`config.mk`:
```
export PLATFORM = ihp-sg13g2
export DESIGN_NAME = i2c_bus_phy
export DESIGN_NICKNAME = d
export VERILOG_FILES = /design/src/rtl/i2c_pkg.sv /design/src/rtl/i2c_line_filter.sv /design/src/rtl/i2c_bus_phy.sv
export SDC_FILE = /design/constraint.sdc
export NUM_CORES = 1
export LEC_CHECK = 0
export ABC_AREA = 1
export BUFFER_PORTS_ARGS = -buffer_cell sg13g2_buf_2
export CAP_MARGIN = 30
export CORE_UTILIZATION = 45
export CTS_CLUSTER_SIZE = 6
export DETAILED_ROUTE_END_ITERATION = 8
export PLACE_DENSITY = 0.69
export SYNTH_ARGS = -nofsm -noshare
export SYNTH_HDL_FRONTEND = slang
export SYNTH_SLANG_ARGS = --single-unit
```
`constraint.sdc`:
```
create_clock -name CLOCK -period 1.58 [get_ports CLOCK]
set_clock_uncertainty 0.05 [all_clocks]
set_input_delay 0.316 -clock CLOCK [delete_from_list [all_inputs] [get_ports CLOCK]]
set_output_delay 0.316 -clock CLOCK [all_outputs]
set_load 0.05 [all_outputs]
```
`src/rtl/i2c_pkg.sv`:
```
// Shared defaults and counter widths for the i2c bus-side PHY.
// Stretch detection in i2c_bus_phy is built only when I2C_STRETCH_EN is defined.
package i2c_pkg;

    localparam int DIV_DEF  = 1;
    localparam int FILT_DEF = 3;
    localparam int RISE_DEF = 16;
    localparam int TMO_DEF  = 1048576;

    localparam int PRESC_W = 16;
    localparam int FILT_W  = 4;
    localparam int RISE_W  = 8;
    localparam int TMO_W   = 24;

endpackage

```
`src/rtl/i2c_line_filter.sv`:
```
// Two-flop synchroniser plus FILT-stable deglitch filter for one open-drain line.
// Both the synchroniser and the filtered output come out of reset at 1 (idle bus level).
module i2c_line_filter
    import i2c_pkg::*;
#(
    parameter int FILT = FILT_DEF
) (
    input  logic CLOCK,
    input  logic RESET,
    input  logic pin,
    output logic filt
);

    logic              sync1;
    logic              sync2;
    logic [FILT_W-1:0] cnt;

    // A new level is accepted only after it has differed from filt for FILT samples.
    always_ff @(posedge CLOCK) begin
        if (RESET) begin
            sync1 <= 1'b1;
            sync2 <= 1'b1;
            filt  <= 1'b1;
            cnt   <= '0;
        end else begin
            sync1 <= pin;
            sync2 <= sync1;
            if (sync2 == filt) begin
                cnt <= '0;
            end else if (cnt == FILT_W'(FILT - 1)) begin
                filt <= sync2;
                cnt  <= '0;
            end else begin
                cnt <= cnt + FILT_W'(1);
            end
        end
    end

endmodule

```
`src/rtl/i2c_bus_phy.sv`:
```
// Open-drain pin stage for the i2c master: pin enables, filtered SDA return, CSTEP prescaler.
// Define I2C_STRETCH_EN to build slave clock-stretch detection and the sticky stretch timeout.
module i2c_bus_phy
    import i2c_pkg::*;
#(
    parameter int DIV  = DIV_DEF,
    parameter int FILT = FILT_DEF,
    parameter int RISE = RISE_DEF,
    parameter int TMO  = TMO_DEF
) (
    input  logic CLOCK,
    input  logic RESET,
    input  logic sclo,
    input  logic sdao,
    output logic sdai,
    output logic CSTEP,
    output logic scl_oe,
    output logic sda_oe,
    input  logic scl_pin,
    input  logic sda_pin,
    input  logic clrto,
    output logic stretch,
    output logic timeout
);

    logic               scl_f;
    logic               sda_f;
    logic [PRESC_W-1:0] presc;

    i2c_line_filter #(.FILT(FILT)) u_scl_filt (
        .CLOCK (CLOCK),
        .RESET (RESET),
        .pin   (scl_pin),
        .filt  (scl_f)
    );

    i2c_line_filter #(.FILT(FILT)) u_sda_filt (
        .CLOCK (CLOCK),
        .RESET (RESET),
        .pin   (sda_pin),
        .filt  (sda_f)
    );

    assign sdai = sda_f;

    // Pins are only ever pulled low; a released master level turns the driver off.
    always_ff @(posedge CLOCK) begin
        if (RESET) begin
            scl_oe <= 1'b0;
            sda_oe <= 1'b0;
        end else begin
            scl_oe <= ~sclo;
            sda_oe <= ~sdao;
        end
    end

`ifdef I2C_STRETCH_EN
    logic [RISE_W-1:0] rise_cnt;
    logic [RISE_W-1:0] rise_next;
    logic [TMO_W-1:0]  tmo_cnt;
    logic              stretch_next;
    logic              timeout_next;

    // stretch is registered from next-state values so it lines up with the saturating edge.
    always_comb begin
        rise_next = rise_cnt;
        if (scl_oe) begin
            rise_next = '0;
        end else if (rise_cnt != RISE_W'(RISE)) begin
            rise_next = rise_cnt + RISE_W'(1);
        end
        timeout_next = timeout | (stretch && (tmo_cnt == TMO_W'(TMO - 1)));
        if (clrto) begin
            timeout_next = 1'b0;
        end
        stretch_next = (rise_next == RISE_W'(RISE)) && !scl_f && !timeout_next;
    end

    always_ff @(posedge CLOCK) begin
        if (RESET) begin
            rise_cnt <= '0;
            tmo_cnt  <= '0;
            stretch  <= 1'b0;
            timeout  <= 1'b0;
        end else begin
            rise_cnt <= rise_next;
            stretch  <= stretch_next;
            timeout  <= timeout_next;
            if (clrto || !stretch) begin
                tmo_cnt <= '0;
            end else begin
                tmo_cnt <= tmo_cnt + TMO_W'(1);
            end
        end
    end
`else
    logic unused_stretch_inputs;

    assign stretch = 1'b0;
    assign timeout = 1'b0;
    assign unused_stretch_inputs = clrto ^ scl_f ^ (RISE == 0) ^ (TMO == 0);
`endif

    // The prescaler freezes during a stretch so the master never steps past a held SCL.
    always_ff @(posedge CLOCK) begin
        if (RESET) begin
            presc <= '0;
        end else if (!stretch) begin
            if (presc == PRESC_W'(DIV - 1)) begin
                presc <= '0;
            end else begin
                presc <= presc + PRESC_W'(1);
            end
        end
    end

    assign CSTEP = !stretch && (presc == PRESC_W'(DIV - 1));

endmodule
```
==> flow_summary.json, run 1 <==
{
  "hold_path_class": "in2reg",
  "dp_hpwl_um": 1980,
  "timing.final.hold_violations": 0,
  "grt_util_all_layers_pct": 3.86,
  "holdWs_ns": 0.173,
  "count_of_distinct_cell_types_in_the_synthesized_netlist": 22,
  "placement.cell_area_mm2": 0.00230,
  "placed_cells": 153,
  "routed_via_density": 4.87,
  "leakage_component_of_the_power_uw": 0.127,
  "clk_transition_reported_paths_ns": 0.07,
  "final_cells": 162,
  "crit_family": "simple AND/OR/NAND/NOR gates",
  "route.detailed.wl_per_inst_um": 15.7,
  "power.density_cell_area_mw_per_mm2": 450,
  "buffer_cell_driving_the_clock_tree_root": "buf_2",
  "cts_sinks": 25,
  "core_region_area_mm2": 0.00426,
  "max_slew_violation_count": 0,
  "timing.rr.start": "presc[0]",
  "clk_path_buf_depth": 2,
  "ys_seq_elements": 25,
  "regToRegSetupSlack_ns": 0.17,
  "post-synth-top-count-cell": "dfrbpq_1",
  "max-vdd-ir-drop_v": 0.00246,
  "fmax_mhz": 684,
  "cts.hold.buffers_added": 0,
  "final_period_minus_worst_setup_slack_ns": 1.46,
  "setup_viol": 0,
  "ys.flop_type": "dfrbpq_1",
  "die_span_in_x_um": 102,
  "num_io_pins": 13,
  "clkLatencyLatePin_ns": 0.20,
  "route.detailed.drc": 0,
  "critPathMostFrequentCell": "nor4_2",
  "crit_slowest_cell": "dfrbpq_1",
  "cts_made_buffers": 5,
  "final_min_period_over_clock_period_pct": 92.6,
  "number_of_max_fanout_violations_in_the_final_report": 0,
  "syn_area_mm2": 0.00202,
  "post_synth_main_area_contributors": "dfrbpq_1, nor2_1, nor3_1",
  "worstSetupEndpointType": "primary output",
  "timing.max_cap.violations": 0,
  "synth-warning-count": 1,
  "antenna_found_initial": 0,
  "die_height_um": 102,
  "area_growth_pct": 18.5,
  "tns_ns": 0,
  "synthesis.instances": 119,
  "first_pass_iters": 4,
  "global_route.overflow_total": 0,
  "gp_congestion": 0.469,
  "dr_total_vias": 789,
  "initial_drc_count": 42,
  "rows": 17,
  "ant_nets": 0,
  "final_cell_area_mm2": 0.00239,
  "synth_top_cell_by_area": "dfrbpq_1",
  "synthDominantCellAreaShare_pct": 60.8,
  "synth.avg_cell_area_um2": 16.9,
  "seq_area_frac_synth_pct": 60.8,
  "die_area_mm2": 0.0104,
  "critical_path.cell_chain": "nor4_2 -> nand4_1 -> nor4_2 -> buf_8",
  "synth.top_cells.by_count": "dfrbpq_1, nor2_1, inv_1, nor3_1, nand2_1",
  "timing.critical_path.buf_inv": 1,
  "floorplan.initialDensity_pct": 47.4,
  "critical_path.max_fanout": 4,
  "layout-drive-gt1-share_pct": 14.8,
  "criticalPathCategory": "reg2out",
  "r2r_end": "presc[15]",
  "cp.arrival_ns": 1.10,
  "outcome": "complete, no violations",
  "whs_path_depth": 2,
  "layout.nets": 168,
  "hold_path_end": "scl_oe",
  "layout.filler_cells": 229,
  "worst_slew_margin_rel_pct": 90.3,
  "cts_tree": "built",
  "routed_wl_um": 2550,
  "data_required_time_at_the_worst_endpoint_ns": 1.21,
  "ff2ff_path_depth": 9,
  "final_critical_path_setup_slack_ns": 0.117,
  "floorplan.tapcells": 0,
  "port_buffers": 8,
  "place_ws_ns": 0.178,
  "hold_path.startpoint": "sclo",
  "grt_max_degree": 9,
  "antennaDiodeCount": 0,
  "htreeDepth": 2,
  "first_pass_grt_wire_length_um": 4390,
  "worst-slew-pin-transition_ns": 0.243,
  "worstSetupStartpointType": "register",
  "via_count_of_the_first_global_routing_pass": 780,
  "worst_path_largest_cell_delay_ns": 0.22
}
how the worst max path moves through the flow:
stage,from,endpoint,cells after the start
3_3_place_gp,presc[0],presc[15],9
5_1_grt,presc[5],CSTEP,4
2_1_floorplan,presc[14],presc[8],7
4_1_cts,presc[4],CSTEP,4
3_5_place_dp,presc[0],presc[15],9
6_report,presc[4],CSTEP,4
registers in the layout, summed over array words and instances, names as in the netlist:
register	flops
presc	16
u_sda_filt.filt	1
u_sda_filt.sync1	1
scl_oe	1
u_sda_filt.sync2	1
u_sda_filt.cnt	4
sda_oe	1
report_power, final:
group          switching (uW)  total [uW]  internal, uW
Combinational            20.5        26.7          6.14
Sequential               1.45         845           844
Clock                     133         203          69.4
Total                     155        1070           919
cells by family (layout without fill, tap and decap cells):
family,after synthesis,in the layout,share of synthesized area (%)
AOI/OAI and AO/OA,3,3,1.35
xor gates and xnor gates,2,2,1.44
buffers and inverters,21,39,6.03
DFF,25,25,60.8
other,2,27,0.720
and+or+nand+nor,66,66,29.7
repair_timing:
item                                    CTS  global route
resized for setup                         0             3
endpoints found under the setup margin    0             1
setup buffers                             0             1
metrics by stage:
stage / power [uW] / utilization [%]
after floorplan: 882 / -
after global placement: 888 / 53.9
after detailed placement: 889 / 53.9
after CTS: 1080 / 55.4
after global routing: 1110 / 56.1
final: 1070 / 56.1
routing by layer:
layer   routed length (um)  track usage (%)  up-vias
Metal4                   8                0        0
Metal5                   0                0        -
Metal2                1480             10.6      328
Metal1                   -                -      455
Metal3                1060             5.55        6
layout make-up:
| cell class | count | area (um^2) | area share (%) |
|---|---|---|---|
| Multi-Input combinational cell | 71 | 677 | 28.3 |
| Inverter | 18 | 99.8 | 4.18 |
| Timing Repair Buffer | 13 | 131 | 5.47 |
| Sequential cell | 25 | 1220 | 51.3 |
| Tie cell | 27 | 196 | 8.20 |
| Clock buffer | 5 | 45.4 | 1.90 |
| Clock inverter | 3 | 16.3 | 0.683 |
cell usage in the layout, fill, tap and decap left out, types with 3 or more instances in the layout:
cell type and count:
nor3_1 15, nor3_2 3, nand2_1 6, nor2_1 24, inv_1 20, tiehi 25
nand4_1 3, buf_2 12, dfrbpq_1 25, buf_1 4
Note: power is estimated with default switching activity, not from simulation.
==> inputs of run 2 (changes only) <==
--- a/config.mk
+++ b/config.mk
@@ -11,7 +11,7 @@
 export CORE_UTILIZATION = 45
 export CTS_CLUSTER_SIZE = 6
 export DETAILED_ROUTE_END_ITERATION = 8
-export PLACE_DENSITY = 0.69
+export PLACE_DENSITY_LB_ADDON = 0.08
 export SYNTH_ARGS = -nofsm -noshare
 export SYNTH_HDL_FRONTEND = slang
 export SYNTH_SLANG_ARGS = --single-unit
==> run 2 against run 1 <==
Sequential share of layout area rose by 0.19 points. First-iteration DRC count fell by 55%. Critical endpoint unchanged. Critical path type unchanged. Non-clock buffer count did not move. Clock power fell by 2%. Largest cell class unchanged. Sequential power barely moved.
==> flow_summary.json, run 2 (synthesis gave the netlist of run 1 again) <==
{
  "outcome": "complete, no violations",
  "flip_flop_count_of_the_largest_register_after_layout": 16,
  "number_of_max_fanout_violations_in_the_final_report": 0,
  "critical_path.max_fanout": 4,
  "antenna_found_initial": 0,
  "cts_sinks": 25,
  "die_height_um": 102,
  "placed_cells": 153,
  "timing.final.hold_violations": 0,
  "final_core_utilization_pct": 56.1,
  "cts_made_buffers": 5,
  "clkLatencyLatePin_ns": 0.20,
  "worstSetupStartpointType": "register",
  "leakage_component_of_the_power_uw": 0.126,
  "routed_via_density": 4.87,
  "port_buffers": 8,
  "metal3_length_um": 1120,
  "area_growth_pct": 18.5,
  "final_period_minus_worst_setup_slack_ns": 1.45,
  "clk_transition_reported_paths_ns": 0.07,
  "max_slew_violation_count": 0,
  "final_cell_area_mm2": 0.00239,
  "worst-slew-pin-transition_ns": 0.259,
  "hold_path_class": "in2reg",
  "final_cell_mix": "tiehi, nor2_1, dfrbpq_1",
  "largest-register": "presc",
  "critical_path.cell_chain": "nor4_2 -> nand4_1 -> nor4_2 -> buf_8",
  "final_critical_path_setup_slack_ns": 0.128,
  "dr_total_vias": 789,
  "floorplan.initialDensity_pct": 47.4,
  "cts_tree": "built",
  "leading_registers_by_flop_count": "presc x16, u_sda_filt.cnt x4",
  "first_pass_iters": 4,
  "rows": 17,
  "crit_slowest_cell": "dfrbpq_2",
  "first_pass_grt_wire_length_um": 4480,
  "holdWs_ns": 0.179,
  "place_ws_ns": 0.180,
  "final_min_period_over_clock_period_pct": 91.9,
  "criticalPathCategory": "reg2out",
  "layout.nets": 168,
  "initial_drc_count": 19,
  "worstSetupEndpointType": "primary output",
  "critPathMostFrequentCell": "nor4_2",
  "route.detailed.wl_per_inst_um": 16.0,
  "core_region_area_mm2": 0.00426,
  "metal4_length_um": 22,
  "placement.cell_area_mm2": 0.00229,
  "grt_max_degree": 9,
  "clk_path_buf_depth": 2,
  "routed_wl_um": 2590,
  "gp_congestion": 0.470,
  "htreeDepth": 2,
  "power.density_cell_area_mw_per_mm2": 449,
  "worst_slew_margin_rel_pct": 89.7,
  "cts.hold.buffers_added": 0,
  "via_count_of_the_first_global_routing_pass": 808,
  "layout-drive-gt1-share_pct": 16.0,
  "antennaDiodeCount": 0,
  "dp_hpwl_um": 2030,
  "max-vdd-ir-drop_v": 0.00317,
  "worst_path_largest_cell_delay_ns": 0.22,
  "fmax_mhz": 689,
  "die_span_in_x_um": 102,
  "die_area_mm2": 0.0104,
  "floorplan.tapcells": 0,
  "setup_viol": 0,
  "mostFrequentLayoutCell": "tiehi",
  "final_cells": 162,
  "buffer_cell_driving_the_clock_tree_root": "buf_2",
  "cp.arrival_ns": 1.09,
  "timing.max_cap.violations": 0,
  "ant_nets": 0,
  "data_required_time_at_the_worst_endpoint_ns": 1.21,
  "global_route.overflow_total": 0,
  "metal2Wirelength_um": 1450,
  "route.detailed.drc": 0,
  "grt_util_all_layers_pct": 3.92,
  "num_io_pins": 13
}
[run 2: area by class of cell]
class / instances / area [um^2]
Clock inverter: 3 / 16.3
Inverter: 18 / 99.8
Clock buffer: 5 / 45.4
Timing Repair Buffer: 13 / 125
Sequential cell: 25 / 1230
Fill cell: 240 / 1870
Tie cell: 27 / 196
Multi-Input combinational cell: 71 / 677
[run 2: what timing repair did]
item	4_1_cts	5_1_grt
resized for setup	0	5
setup buffers	0	1
setup endpoints to repair	0	1
[run 2: worst paths after layout]
| path | from | to | slack (ns) | cells past startpoint |
|---|---|---|---|---|
| setup / recovery | presc[4] | CSTEP | 0.13 | 4 |
| hold reg to reg | u_sda_filt.sync1 | u_sda_filt.sync2 | 0.24 | 1 |
| hold / removal | sdao | sda_oe | 0.18 | 2 |
| setup reg to reg | presc[4] | presc[4] | 0.16 | 8 |
[run 2: critical path, delay by kind of cell, from the launching register on]
| family | cells | cell delay, ns |
|---|---|---|
| buffers and inverters | 1 | 0.14 |
| flip-flops | 1 | 0.22 |
| AND/OR/NAND/NOR | 3 | 0.53 |
[run 2: where the power goes]
| part | internal, uW | total, uW | switching [uW] |
|---|---|---|---|
| combinational | 6.14 | 26.7 | 20.5 |
| clock | 69.4 | 199 | 129 |
| sequential | 844 | 846 | 1.38 |
[run 2: routing by layer]
layer | GRT usage (%) | share of wire [%]
Metal5 | 0 | 0
Metal4 | 0 | 0.85
Metal3 | 6.13 | 43
Metal2 | 10.1 | 56
[run 2: metrics by stage]
step	TNS, ns	total power, uW
6_report	0	1070
5_1_grt	-0.00790	1100
4_1_cts	0	1080
3_5_place_dp	0	889
3_3_place_gp	0	888
2_1_floorplan	0	882
